--- src/rtl/gcd_pkg.sv ---
// Shared types and defaults for the GCD request arbiter.
package gcd_pkg;

  localparam int GCD_WL = 8;

  typedef enum logic [1:0] {
    IDLE   = 2'd0,
    ISSUE  = 2'd1,
    WAIT   = 2'd2,
    RETURN = 2'd3
  } arb_state_t;

endpackage

--- src/rtl/rr_picker.sv ---
// Round-robin picker: returns the first asserted request at or after ptr, wrapping modulo NREQ.
module rr_picker #(
  parameter int  NREQ = 4,
  localparam int IDW  = $clog2(NREQ)
) (
  input  logic [NREQ-1:0] req,
  input  logic [IDW-1:0]  ptr,
  output logic            any,
  output logic [IDW-1:0]  idx
);

  // Scan offsets from farthest to nearest so the candidate closest to ptr wins.
  always_comb begin
    int   sum_s;
    int   cand_s;
    logic hit_s;
    any    = 1'b0;
    idx    = {IDW{1'b0}};
    sum_s  = 0;
    cand_s = 0;
    hit_s  = 1'b0;
    for (int k = NREQ - 1; k >= 0; k--) begin
      sum_s  = int'(ptr) + k;
      cand_s = (sum_s >= NREQ) ? (sum_s - NREQ) : sum_s;
      hit_s  = req[cand_s[IDW-1:0]];
      any    = any | hit_s;
      idx    = hit_s ? cand_s[IDW-1:0] : idx;
    end
  end

endmodule

--- src/rtl/gcd_arbiter.sv ---
// Shares one iterative GCD unit among NREQ requesters, one transaction in flight,
// round-robin arbitration with the last-served requester at lowest priority.
module gcd_arbiter
  import gcd_pkg::*;
#(
  parameter int  WL   = GCD_WL,
  parameter int  NREQ = 4,
  localparam int IDW  = $clog2(NREQ)
) (
  input  logic                     clk,
  input  logic                     rst_b,
  input  logic [NREQ-1:0]          req_ops_val,
  output logic [NREQ-1:0]          req_ops_rdy,
  input  logic [NREQ-1:0][WL-1:0]  req_A,
  input  logic [NREQ-1:0][WL-1:0]  req_B,
  output logic [NREQ-1:0]          req_res_val,
  input  logic [NREQ-1:0]          req_res_rdy,
  output logic [WL-1:0]            req_res,
  output logic                     gcd_ops_val,
  input  logic                     gcd_ops_rdy,
  output logic [WL-1:0]            gcd_A,
  output logic [WL-1:0]            gcd_B,
  input  logic                     gcd_res_val,
  output logic                     gcd_res_rdy,
  input  logic [WL-1:0]            gcd_res,
  output logic                     busy,
  output logic [IDW-1:0]           grant_id
);

  arb_state_t     state_r;
  arb_state_t     state_nxt_s;
  logic [IDW-1:0] rr_ptr_r;
  logic [IDW-1:0] grant_id_r;
  logic [WL-1:0]  a_r;
  logic [WL-1:0]  b_r;
  logic [WL-1:0]  res_r;
  logic           pick_any_s;
  logic [IDW-1:0] pick_idx_s;
  logic           ops_hs_s;
  logic           res_cap_s;
  logic           ret_hs_s;

  rr_picker #(
    .NREQ (NREQ)
  ) u_picker (
    .req (req_ops_val),
    .ptr (rr_ptr_r),
    .any (pick_any_s),
    .idx (pick_idx_s)
  );

  // Next-state and handshake decode. The ready is also masked by rst_b so no
  // requester can see a handshake that the held-in-reset registers would drop.
  always_comb begin
    state_nxt_s = state_r;
    req_ops_rdy = {NREQ{1'b0}};
    req_res_val = {NREQ{1'b0}};
    gcd_ops_val = 1'b0;
    gcd_res_rdy = 1'b0;
    ops_hs_s    = 1'b0;
    res_cap_s   = 1'b0;
    ret_hs_s    = 1'b0;
    case (state_r)
      IDLE: begin
        if (pick_any_s && rst_b) begin
          req_ops_rdy[pick_idx_s] = 1'b1;
          ops_hs_s                = 1'b1;
          state_nxt_s             = ISSUE;
        end else begin
          state_nxt_s = IDLE;
        end
      end
      ISSUE: begin
        gcd_ops_val = 1'b1;
        if (gcd_ops_rdy) begin
          state_nxt_s = WAIT;
        end else begin
          state_nxt_s = ISSUE;
        end
      end
      WAIT: begin
        gcd_res_rdy = 1'b1;
        if (gcd_res_val) begin
          res_cap_s   = 1'b1;
          state_nxt_s = RETURN;
        end else begin
          state_nxt_s = WAIT;
        end
      end
      RETURN: begin
        req_res_val[grant_id_r] = 1'b1;
        if (req_res_rdy[grant_id_r]) begin
          ret_hs_s    = 1'b1;
          state_nxt_s = IDLE;
        end else begin
          state_nxt_s = RETURN;
        end
      end
      default: begin
        state_nxt_s = IDLE;
      end
    endcase
  end

  // State, operand/result latches and the round-robin pointer.
  always_ff @(posedge clk or negedge rst_b) begin
    if (!rst_b) begin
      state_r    <= IDLE;
      rr_ptr_r   <= {IDW{1'b0}};
      grant_id_r <= {IDW{1'b0}};
      a_r        <= {WL{1'b0}};
      b_r        <= {WL{1'b0}};
      res_r      <= {WL{1'b0}};
    end else begin
      state_r <= state_nxt_s;
      if (ops_hs_s) begin
        a_r        <= req_A[pick_idx_s];
        b_r        <= req_B[pick_idx_s];
        grant_id_r <= pick_idx_s;
      end
      if (res_cap_s) begin
        res_r <= gcd_res;
      end
      if (ret_hs_s) begin
        rr_ptr_r <= (grant_id_r == IDW'(NREQ - 1)) ? {IDW{1'b0}} : (grant_id_r + IDW'(1));
      end
    end
  end

  assign gcd_A    = a_r;
  assign gcd_B    = b_r;
  assign req_res  = res_r;
  assign grant_id = grant_id_r;
  assign busy     = (state_r != IDLE);

endmodule

--- config.mk ---
export PLATFORM = asap7
export DESIGN_NAME = gcd_arbiter
export DESIGN_NICKNAME = d
export VERILOG_FILES = /design/src/rtl/gcd_pkg.sv /design/src/rtl/rr_picker.sv /design/src/rtl/gcd_arbiter.sv
export SDC_FILE = /design/constraint.sdc
export NUM_CORES = 1
export LEC_CHECK = 0
export ABC_AREA = 1
export ABC_CLOCK_PERIOD_IN_PS = 314
export BUFFER_PORTS_ARGS = -buffer_cell BUFx2_ASAP7_75t_R
export CAP_MARGIN = 20
export CELL_PAD_IN_SITES_DETAIL_PLACEMENT = 0
export CELL_PAD_IN_SITES_GLOBAL_PLACEMENT = 2
export CORE_UTILIZATION = 30
export CORNER = BC
export CTS_BUF_LIST = BUFx16f_ASAP7_75t_R
export DETAILED_ROUTE_END_ITERATION = 10
export PLACE_DENSITY = 0.81
export SYNTH_ARGS = -nofsm -noshare
export SYNTH_HDL_FRONTEND = slang
export SYNTH_HIERARCHICAL = 1
export SYNTH_MINIMUM_KEEP_SIZE = 0
export SYNTH_SLANG_ARGS = --single-unit
--- constraint.sdc ---
# times in ps, capacitances in fF
create_clock -name clk -period 314 [get_ports clk]
set_input_delay 47.1 -clock clk [delete_from_list [all_inputs] [get_ports clk]]
set_output_delay 47.1 -clock clk [all_outputs]
set_load 5 [all_outputs]
# [Yosys cells after proc, flatten, opt, wreduce, memory -nomap -nowiden]
# Index checks and enable logic that the tools add are counted.
[word_totals] reg_bits=30 inputBits=84 output_inout_bits=37 elab_cells=81
[classes] add_sub_neg=8 n_lt_le_gt_ge=12 n_eq_ne=4 muxes=43 bitwise=3 reduce_logical=5
[op_table] operator="binary-select mux 8 bit (select 2 bit)" n=2
[op_table] operator="2-to-1 mux 2 bit" n=11
[op_table] operator="< comparator 2 x 3 -> 1 bit, second input constant" n=6
[op_table] operator="2-to-1 mux 1 bit" n=17
[op_table] operator="2-to-1 mux 8 bit" n=2
[op_table] operator="2-to-1 mux 4 bit" n=3
[op_table] operator="binary-select mux 1 bit (select 2 bit)" n=5
[op_table] operator=">= comparator 3 bit, second input constant" n=3
[op_table] operator="one-hot mux 2 bit (4 select lines)" n=1
[op_table] operator="subtractor 2 x 1 -> 2 bit, second input constant" n=4
[op_table] operator="adder 2 x 2 -> 3 bit, second input constant" n=2
[op_table] operator="equality test 2 bit, second input constant" n=3
[op_table] operator="demux 1 bit (select 2 bit)" n=2
[op_table] operator=">= comparator 2 x 1 -> 1 bit, second input constant" n=2
[op_table] operator="adder 2 x 1 -> 3 bit, second input constant" n=1
[op_table] operator=">= comparator 2 x 3 -> 1 bit, second input constant" n=1
[op_table] operator="logical AND 1 bit" n=3
[op_table] operator="bitwise OR 1 bit" n=3
[op_table] operator="adder 2 x 1 -> 2 bit, second input constant" n=1
[op_table] operator="equality test 2 x 1 -> 1 bit, second input constant" n=1
[op_table] operator="zero test 2 bit" n=1
[op_table] operator="nonzero test 2 bit" n=1

# [Longest topological paths before layout]
# Gate-level depths: netlist of run 1.
[logic_depth] word_depth=15 ltp_mapped=15 mapped_depth_nobuf=13

# [By module]
# Netlist of run 1, hierarchy kept.
[by_module_without_submodules] mod="gcd_arbiter" instances=1 cells_each=260 area_each_um2=32.747 seq_area_each_um2=11.372
[by_module_without_submodules] mod="rr_picker" instances=1 cells_each=46 area_each_um2=4.695 seq_area_each_um2=0.000

# [Least setup slack after synthesis of run 1]
# Ideal clock, no wire load.
[synth_path] kind="flip-flop to output port" start="reg rr_ptr_r[1]" end="out req_ops_rdy[0]" arrival_ps=237.7 required_time_ps=266.9 slack_ps=29.2 stages_incl_launch_ff=13 n_path_buf=2 path_cell_list="DFFASRHQNx1 -> INVx1 -> INVx1 -> AOI21x1 -> INVx2 -> NAND2x1 -> NOR2x1 -> OAI21x1 -> NAND2x2 -> BUFx6f -> INVx3 -> BUFx2 -> AND3x1"
[synth_between] elab_chain_len=15 word_cells_on_any_way=38 cone_classes="7 x add/sub; 6 x order compare; 20 x mux; 3 x bitwise; 2 x reduce/logical"
[synth_rtl] element="from (decl)" line="gcd_arbiter.sv:32" source="logic [IDW-1:0] rr_ptr_r;"
[synth_rtl] element="from (signal assigned)" line="gcd_arbiter.sv:109" source="rr_ptr_r <= {IDW{1'b0}};"
[synth_rtl] element="from (signal assigned)" line="gcd_arbiter.sv:125" source="rr_ptr_r <= (grant_id_r == IDW'(NREQ - 1)) ? {IDW{1'b0}} : (grant_id_r + IDW'(1));"
[synth_rtl] element="adder 2 x 2 -> 3 bit" line="rr_picker.sv:23" source="sum_s = int'(ptr) + k;"
[synth_rtl] element=">= comparator 3 bit / subtractor 2 x 1 -> 2 bit (equally long branches)" line="rr_picker.sv:24" source="cand_s = (sum_s >= NREQ) ? (sum_s - NREQ) : sum_s;"
[synth_rtl] element="2-to-1 mux 2 bit" line="rr_picker.sv:24"
[synth_rtl] element="binary-select mux 1 bit (select 2 bit)" line="rr_picker.sv:25" source="hit_s = req[cand_s[IDW-1:0]];"
[synth_rtl] element="2-to-1 mux 1 bit (implied by the code)" line="rr_picker.sv:25"
[synth_rtl] element="2-to-1 mux 2 bit (3 in series)" line="rr_picker.sv:27" source="idx = hit_s ? cand_s[IDW-1:0] : idx;"
[synth_rtl] element="2-to-1 mux 2 bit *" line="rr_picker.sv:27"
[synth_rtl] element="net pick_idx_s[0]" line="gcd_arbiter.sv:38" source="logic [IDW-1:0] pick_idx_s;"
[synth_rtl] element="< comparator 2 x 3 -> 1 bit (implied by the code) / >= comparator 2 x 1 -> 1 bit (equally long branches)" line="gcd_arbiter.sv:66" source="req_ops_rdy[pick_idx_s] = 1'b1;"
[synth_rtl] element="logical AND 1 bit (implied by the code)" line="gcd_arbiter.sv:66"
[synth_rtl] element="2-to-1 mux 1 bit (implied by the code)" line="gcd_arbiter.sv:66"
[synth_rtl] element="demux 1 bit (select 2 bit) *" line="gcd_arbiter.sv:66"
[synth_rtl] element="2-to-1 mux 4 bit *" line="gcd_arbiter.sv:65" source="if (pick_any_s && rst_b) begin"
[synth_rtl] element="2-to-1 mux 4 bit *" line="gcd_arbiter.sv:63" source="case (state_r)"
[synth_rtl] element="to (decl)" line="gcd_arbiter.sv:13" source="output logic [NREQ-1:0] req_ops_rdy,"
# Mark *: on every way through the listed nets, which the timed path passes. The rest lies on a longest branch. The select of a mux whose other input is x is not followed.

# [Worst setup path after layout of run 1]
[layout_path] start="reg rr_ptr_r[0]" end="out req_ops_rdy[2]"
# The elaborated chain is that of the path after synthesis.

==> impl_results.md, run 1 <==
* Sequential fraction of the synthesis area at between 30% and 40%
* Slew margin rel. at between 60% and 70%
* Final setup viols at 0
* Worst hold margin at 30.26 ps
* Synth warn at 33
* Final Hold Vio Count at 0
* Critical path required time at roughly 270 ps
* Routed wire length at ~880 um
* DP Wirelength at 744.3 um
* Status: finished clean
* CTS buffer count at 5
* IO Port Bufs at 120
* Initial Util at a little under a third
* Total core area at about 120 sq um
* Tcrit/Tclk final at between 90% and 100%
* Placer Congestion at between 0.5 and 0.6
* Largest net degree at the start of global routing at 33
* FMAX at ~3.3 GHz
* Die Ht at between 10 and 15 um
* PwrDens at about 36000 nW/um^2
* Synth Flop Type: DFFASRHQNx1
* CTS tree: done
* Site Rows at 41
* Total gr overflow at 0
* Post-route ant nets at 0
* Mapped Area at 37.44 sq um
* Power Total at between 1.5 and 2 mW
* Syn-to-layout area delta at 33.69%
* Fin. max-slew vios at 0
* Post-synth cell types at 26
* Final Critical Period at approximately 300 ps
* Die width at 13.17 um
* Longest Clk Path Bufs at 2
* Seq cells post-synth at 30
* Cts hold-fix bufs at 0
* I/O pin cnt at 121
* Proportion of layout cells with a drive suffix above 1 at 42.29%
* Crit start category: register
* P_leak at roughly 26 nW
* Syn Inst Count at around 310
* Cell taking the most area after synthesis: DFFASRHQNx1
* CP max FO at 11
* Cell with the most instances after synthesis: AOI21x1
* Worst-path clk slew at approximately 7.6 ps
* Worst vdd ir at roughly 12 mV
* Root Driver: BUFx16f
* Hold Crit Class: in2reg
* Setup_tns at 0 ps
* Ys async rst share at between 90% and 100%
* Via Count at just under 3000
* Detail-routed via count per cell at about 5.5
* Hold Crit Depth at 2
* Worst-margin pin slew at approximately 110 ps
* CP endpoint kind: output pin
* Final cell count without fillers at roughly 540
* Mean post-synth cell area at about 0.12 sq um
* Vias in the first global route at 3082
* Fillers at 669
* Worst Setup Path Type: reg2out
* Drt wl/cell at ~1.6 um
* Synth top area share at slightly above 30%
* Skew-Pair Late Insertion Delay at 31 ps
* Synth area leaders: DFFASRHQNx1 30%, AOI21x1 12%, OAI21x1 9.3%
* Die area at 173.5 sq um
* DRC viols at 0
* # clock sinks at 30
* Drt first-iter violations at 37
* Worst Clk Skew at a little under 2 ps
* NumNets Final at approximately 540
* Worst r2r path cells at 13
* CTS H-Tree Depth at 2
* Most instantiated cells after synthesis: 40 x AOI21x1, 38 x INVx1, 35 x NOR2x1
* RSZ-0062 raised after global routing: no
* Max Cap Violations at 0
* TritonRoute pass-1 iters at 4
* Total Routing Usage GR at around 6.4%
* First-pass GRT wire length at 1.456 mm
* Cell total after placement at around 530
* ANT cells at 0
* WP data arrival at between 200 and 300 ps
## layout make-up
class / count / area [sq um] / area share, %
clock buffers: 5 / 1.604 / 3.204
well taps: 82 / 2.391 / 4.777
flip-flops and latches: 30 / 11.37 / 22.72
clock inverters: 3 / 0.1750 / 0.3495
multi-input cells: 209 / 21.26 / 42.47
inverters: 48 / 2.347 / 4.690
tie cells: 30 / 1.312 / 2.622
repair buffers: 129 / 9.594 / 19.17
## where the power goes
part | leakage, nW | switching (mW) | internal (mW)
Sequential | 3.57 | 0.0496 | 0.258
Combinational | 20.2 | 0.794 | 0.496
Clock | 1.73 | 0.0664 | 0.147
## placed cells by master, fill, tap and decap left out
cell type and instances:
OR4x1 1, AO21x1 26, NOR2x2 1, NOR2x1 35
AND3x1 4, AOI21x1 40, AND2x4 1, TIEHIx1 30
INVx5 1, INVx2 10, INVx3 3, AOI211x1 1
BUFx16f 5, BUFx4f 2, AO21x2 1, XNOR2x1 1
NAND2x2 5, AND2x2 20, XOR2x1 1, OA21x2 16
NAND2x1 26, OAI21x1 30, INVx1 37, BUFx3 7
DFFASRHQNx1 30, BUFx2 120
## critical path, cell delays in order, from the launching register on
cell	delay, ps
DFFASRHQNx1	38
INVx1	13
BUFx4f	23
NAND2x2	16
AOI21x1	14
INVx2	10
NAND2x1	8
NAND2x1	9
NAND2x1	14
BUFx4f	24
NAND2x1	19
NOR2x1	9
BUFx2	21
## metal layers
layer	wire (um)	share of wire (%)	up-vias	track usage [%]
M3	393	45	161	11.84
M7	0	0	-	0
M4	87	9.9	66	3.180
M6	0	0	0	0
M1	-	-	1232	-
M5	77	8.8	0	3.768
M2	320	36	1514	13.17
## state kept, by name, indices dropped and copies added (netlist names)
name,flops
grant_id,2
req_res,8
state_r,2
gcd_A,8
gcd_B,8
rr_ptr_r,2
## final timing paths
| path | from | endpoint | slack, ps |
|---|---|---|---|
| max | rr_ptr_r[0] | req_ops_rdy[2] | 14 |
| min | gcd_res[7] | req_res[7] | 30 |
| max reg2reg | rr_ptr_r[0] | gcd_A[0] | 40 |
| min reg2reg | rr_ptr_r[1] | rr_ptr_r[1] | 38 |
| max in group asynchronous | rst_b | req_res[0] | 261 |
| min in group asynchronous | rst_b | gcd_A[7] | 38 |
## timing repair
item,CTS,global route
setup endpoints to repair,0,2
setup buffers,0,0
resized for setup,0,3
## cell families after synthesis
kind of cell	after synthesis	synth area share (%)
AND/OR/NAND/NOR	93	22.86
XOR/XNOR	2	0.9346
AO/OA/AOI/OAI	114	32.98
buffers and inverters	66	12.73
other	1	0.1168
flip-flops	30	30.37
## per-stage QoR
step                instance area, sq um  utilization (%)  setup WS, ps
floorplan                          38.71                -         29.21
global placement                   48.20            39.14         36.77
detailed placement                 48.20            39.14         35.38
CTS                                49.98            40.59        0.5584
global route                       50.05            40.65        0.8967
finish                             50.05            40.65         13.56
(Power assumes the default switching activity.)
==> inputs of run 2 (changes only) <==
--- a/config.mk
+++ b/config.mk
@@ -11,6 +11,7 @@
 export CAP_MARGIN = 20
 export CELL_PAD_IN_SITES_DETAIL_PLACEMENT = 0
 export CELL_PAD_IN_SITES_GLOBAL_PLACEMENT = 2
+export CORE_ASPECT_RATIO = 2
 export CORE_UTILIZATION = 30
 export CORNER = BC
 export CTS_BUF_LIST = BUFx16f_ASAP7_75t_R
==> impl_results.md, run 2 (synthesized netlist as in run 1, its figures left out) <==
* Drt first-iter violations at 56
* Seq pwr share at between 10% and 20%
* CP endpoint kind: output pin
* Worst Setup EP: req_ops_rdy[3]
* TritonRoute pass-1 iters at 2
* Drt wl/cell at about 1.6 um
* Die width at roughly 10 um
* CTS tree: done
* Worst-margin pin slew at 107.8 ps
* Uppermost layer routed: M5
* Final setup viols at 0
* R2r endpoint: gcd_A[5]
* Max Cap Violations at 0
* Switching Fraction at between 50 and 60%
* Status: finished clean
* CP max FO at 17
* Largest net degree at the start of global routing at 33
* Commonest cells after routing, fill and taps aside: 120 x BUFx2, 40 x AOI21x1, 37 x INVx1, 35 x NOR2x1
* Skew-Pair Late Insertion Delay at around 31 ps
* Post-route ant nets at 0
* Power Total at 1.825 mW
* IO Port Bufs at 120
* Via Count at around 3000
* Worst Setup Path Type: reg2out
* # clock sinks at 30
* Cts hold-fix bufs at 0
* Multi-input gate area at roughly 21 sq um
* Crit start category: register
* Fillers at between 600 and 700
* NumNets Final at 535
* Total gr overflow at 0
* Worst setup path startpoint: rr_ptr_r[0]
* Proportion of layout cells with a drive suffix above 1 at a little over two fifths
* Slew margin rel. at 66.31%
* Wire length on M4 at 70 um
* Detail-routed via count per cell at 5.336
* Routed wire length at between 800 and 900 um
* Reg2reg setup slack at just under 40 ps
* ANT cells at 0
* Worst r2r path cells at 14
* Syn-to-layout area delta at 36.49%
* P_leak at ~26 nW
* PwrDens at 35710 nW/um^2
* Final Critical Period at around 300 ps
* I/O pin cnt at around 120
* DP Wirelength at about 700 um
* Most common cell after layout, fill and taps aside: BUFx2
* WL M3 at approximately 380 um
* Tcrit/Tclk final at a little over nine tenths
* DRC viols at 0
* Final Hold Vio Count at 0
* CTS buffer count at 5
* Placer Congestion at approximately 0.54
* Reg2reg start: rr_ptr_r[0]
* Total Routing Usage GR at 6.282%
* CTS H-Tree Depth at 2
* Critical path required time at about 270 ps
* Site Rows at 58
* Worst-path clk slew at 8 ps
* Switching pwr at 0.9183 mW
* Root Driver: BUFx16f
* Longest Clk Path Bufs at 2
* Vias in the first global route at about 2900
* WP data arrival at approximately 250 ps
* FF+latch area at 11.37 sq um
* Logic pwr share at 71.3%
* Clock network fraction of design power at about an eighth
* Cell Area, Placed at slightly below 50 sq um
* Die Ht at about 18 um
* Pint at approximately 0.9 mW
* Die area at 176.2 sq um
* Final instance area at 51.10 sq um
* Fin. max-slew vios at 0
* M2 wire length at 389 um
* First-pass GRT wire length at about 1.4 mm
* Worst Clk Skew at roughly 1.9 ps
* FMAX at 3.318 GHz
* Hold Crit Class: in2reg
* Worst hold margin at 29.39 ps
* Total core area at between 100 and 150 sq um
* Worst vdd ir at about 13 mV
* Initial Util at 30.53%
run 2: cell types whose count changed in the layout (fill, tap and decap cells not counted):
cell     delta
BUFx10      +1
BUFx3       -3
BUFx4f      -2
BUFx6f      +2
NAND2x1     -1
NAND2x2     +1
run 2: repair_timing:
| item | CTS | global route |
|---|---|---|
| resized for setup | 1 | 4 |
| pin swaps | 0 | 2 |
| endpoints found under the setup margin | 2 | 4 |
| hold endpoints to repair | 0 | 0 |
| setup buffers | 0 | 0 |
run 2: worst max-delay path, cell delays in order (launching register included):
cell and delay [ps]:
DFFASRHQNx1 38, INVx1 16, BUFx3 22, XOR2x1 18, OAI21x1 14, NAND2x1 17, OAI21x1 9, NAND2x1 13
NAND2x2 22, NAND2x2 20, NOR2x1 9, BUFx2 21
run 2: power groups by stage:
| stage | Combinational, mW | Clock (mW) | Sequential, mW |
|---|---|---|---|
| after floorplan | 1.19 | 0 | 0.294 |
| after global placement | 1.30 | 0 | 0.312 |
| after detailed placement | 1.30 | 0 | 0.312 |
| after CTS | 1.30 | 0.220 | 0.310 |
| after global routing | 1.37 | 0.224 | 0.313 |
| final | 1.30 | 0.216 | 0.309 |
run 2: worst min path at each step:
stage / startpoint / to / slack, ps / depth (start not counted)
floorplan: rst_b / gcd_A[0] / 30 / 0
global placement: rr_ptr_r[1] / rr_ptr_r[1] / 38 / 1
detailed placement: rr_ptr_r[1] / rr_ptr_r[1] / 38 / 1
CTS: gcd_res[3] / req_res[3] / 29 / 2
global route: gcd_res[3] / req_res[3] / 29 / 2
finish: gcd_res[3] / req_res[3] / 29 / 2
run 2: final cells by class:
type                            instances  share of cell area, %
Timing Repair Buffer                  127                  18.77
Inverter                               48                  4.593
Tap cell                              116                  6.619
Multi-Input combinational cell        209                  41.71
Sequential cell                        30                  22.25
Tie cell                               30                  2.568
Clock buffer                            5                  3.138
Clock inverter                          3                 0.3424
run 2: metrics by stage:
step / setup TNS (ps) / setup slack [ps] / cells / util (%)
global placement: 0 / 32.44 / 560 / 40.07
floorplan: 0 / 29.21 / 335 / -
CTS: 0 / 1.814 / 568 / 41.57
finish: 0 / 12.57 / 568 / 41.68
detailed placement: 0 / 30.74 / 560 / 40.07
global route: -0.3330 / -0.3318 / 568 / 41.68
run 2: per-layer routing:
metal / global-route usage (%) / vias to the layer above
M1: - / 1227
M3: 11.42 / 178
M6: 0 / 0
M4: 1.981 / 46
M7: 0 / -
M2: 15.28 / 1580
M5: 2.351 / 0
==> inputs of run 3 (changes only) <==
--- a/config.mk
+++ b/config.mk
@@ -7,7 +7,7 @@
 export LEC_CHECK = 0
 export ABC_AREA = 1
 export ABC_CLOCK_PERIOD_IN_PS = 314
-export BUFFER_PORTS_ARGS = -buffer_cell BUFx2_ASAP7_75t_R
+export BUFFER_PORTS_ARGS = -buffer_cell BUFx4_ASAP7_75t_R
 export CAP_MARGIN = 20
 export CELL_PAD_IN_SITES_DETAIL_PLACEMENT = 0
 export CELL_PAD_IN_SITES_GLOBAL_PLACEMENT = 2
==> impl_results.md, run 3 (synthesized netlist as in run 1, its figures left out) <==
* Via Count at ~3000
* Drt first-iter violations at between 60 and 70
* Max Cap Violations at 0
* Final Critical Period at a little over 300 ps
* Hold Crit Class: in2async
* Status: finished clean
* Fin. max-slew vios at 0
* Slew margin rel. at 65.86%
* I/O pin cnt at between 100 and 150
* Die Ht at between 15 and 20 um
* Worst r2r path cells at 11
* Total core area at 122.6 sq um
* Post-route ant nets at 0
* Die width at around 10 um
* RSZ-0062 raised after global routing: no
* Worst-margin pin slew at between 100 and 150 ps
* Worst vdd ir at between 9 and 10 mV
* P_leak at between 20 and 30 nW
* IO Port Bufs at 120
* Worst-path clk slew at between 7 and 8 ps
* DP Wirelength at approximately 720 um
* # clock sinks at 30
* FMAX at roughly 3.3 GHz
* Skew-Pair Late Insertion Delay at ~31 ps
* Die area at 176.2 sq um
* Most common cell after layout, fill and taps aside: BUFx4
* Total gr overflow at 0
* TritonRoute pass-1 iters at 2
* Syn-to-layout area delta at 46.11%
* First-pass GRT wire length at about 1.4 mm
* Fillers at 685
* ANT cells at 0
* Longest Clk Path Bufs at 2
* Crit start category: register
* PwrDens at between 30000 and 40000 nW/um^2
* Detail-routed via count per cell at about 5.3
* Drt wl/cell at approximately 1.6 um
* Cell Area, Placed at around 53 sq um
* CTS tree: done
* CP max FO at 15
* Vias in the first global route at ~2900
* Setup_tns at 0 ps
* Total Routing Usage GR at 6.366%
* R2r endpoint: gcd_B[7]
* Root Driver: BUFx16f
* Setup Fix Bufs, Post-CTS at 0
* Critical path required time at ~270 ps
* Reg2reg start: rr_ptr_r[0]
* Largest net degree at the start of global routing at 34
* Proportion of layout cells with a drive suffix above 1 at 42.48%
* CTS buffer count at 5
* FF+latch area at about 11 sq um
* Initial Util at a little under a third
* WP data arrival at 258 ps
* Worst Clk Skew at between 1 and 1.5 ps
* CTS H-Tree Depth at 2
* Worst Setup Path Type: reg2out
* Final Hold Vio Count at 0
* CP endpoint kind: output pin
* NumNets Final at about 540
* Final instance area at ~55 sq um
* DRC viols at 0
* Tcrit/Tclk final at between 90% and 100%
* Reg2reg setup slack at 42 ps
* Final setup viols at 0
* Site Rows at 58
* Routed wire length at about 890 um
* Multi-input gate area at 21.32 sq um
* Placer Congestion at approximately 0.52
* Commonest cells after routing, fill and taps aside: 120 x BUFx4, 40 x AOI21x1, 36 x INVx1, 35 x NOR2x1
[run 3: cell count changes in the layout (fill, tap and decap cells not counted)]
cell     previous run  this run
BUFx10              1         0
BUFx12f             0         1
BUFx2             120         0
BUFx4               0       120
INVx1              37        36
INVx2              10         9
INVx3               3         5
[run 3: worst max path at each step]
stage                      from             end  slack (ps)  depth (start not counted)
finish              rr_ptr_r[0]  req_ops_rdy[2]           9                         10
global route        rr_ptr_r[0]  req_ops_rdy[2]         0.6                         10
CTS                 rr_ptr_r[0]  req_ops_rdy[1]           2                         10
detailed placement  rr_ptr_r[0]  req_ops_rdy[1]          27                         10
global placement    rr_ptr_r[0]  req_ops_rdy[1]          27                         10
floorplan           rr_ptr_r[1]  req_ops_rdy[0]          29                         12
[run 3: per-stage QoR]
| step | hold slack [ps] | worst slack, ps | util (%) | power, mW | instances |
|---|---|---|---|---|---|
| 2_1_floorplan | 30.20 | 29.21 | - | 1.480 | 335 |
| 3_3_place_gp | 38.24 | 27.05 | 42.97 | 1.695 | 560 |
| 3_5_place_dp | 38.83 | 26.63 | 42.97 | 1.689 | 560 |
| 4_1_cts | 24.97 | 2.261 | 44.45 | 1.911 | 568 |
| 5_1_grt | 24.76 | 0.5920 | 44.61 | 1.987 | 568 |
| 6_report | 22.59 | 9.103 | 44.61 | 1.909 | 568 |
[run 3: layer usage]
metal	share of wire (%)	global-route usage [%]	routed length, um
M7	0	0	0
M4	9.3	2.465	82
M5	4.5	2.444	40
M3	42	11.13	374
M6	0	0	0
M2	44	15.56	389
[run 3: critical path, cell delays in order (launching register included)]
cell and delay (ps):
DFFASRHQNx1 43, INVx3 14, BUFx6f 20, NAND2x2 11, OAI21x1 14, OR4x1 27
AND2x2 16, AND2x4 23, NAND2x1 20, NOR2x1 9, BUFx4 23
[run 3: layout make-up]
| class | count | share of cell area, % |
|---|---|---|
| Tie cell | 30 | 2.399 |
| Multi-Input combinational cell | 209 | 38.97 |
| Tap cell | 116 | 6.183 |
| Clock inverter | 3 | 0.3465 |
| Inverter | 48 | 4.344 |
| Timing Repair Buffer | 127 | 24.04 |
| Clock buffer | 5 | 2.932 |
| Sequential cell | 30 | 20.79 |
[run 3: power by group]
part	total, mW	switching (mW)	internal [mW]
Combinational	1.38	0.803	0.579
Sequential	0.309	0.0511	0.258
Clock	0.217	0.0693	0.148
[run 3: timing repair]
| item | CTS | global route |
|---|---|---|
| setup endpoints to repair | 4 | 4 |
| gates resized for setup | 1 | 5 |
| hold buffers | 0 | 0 |
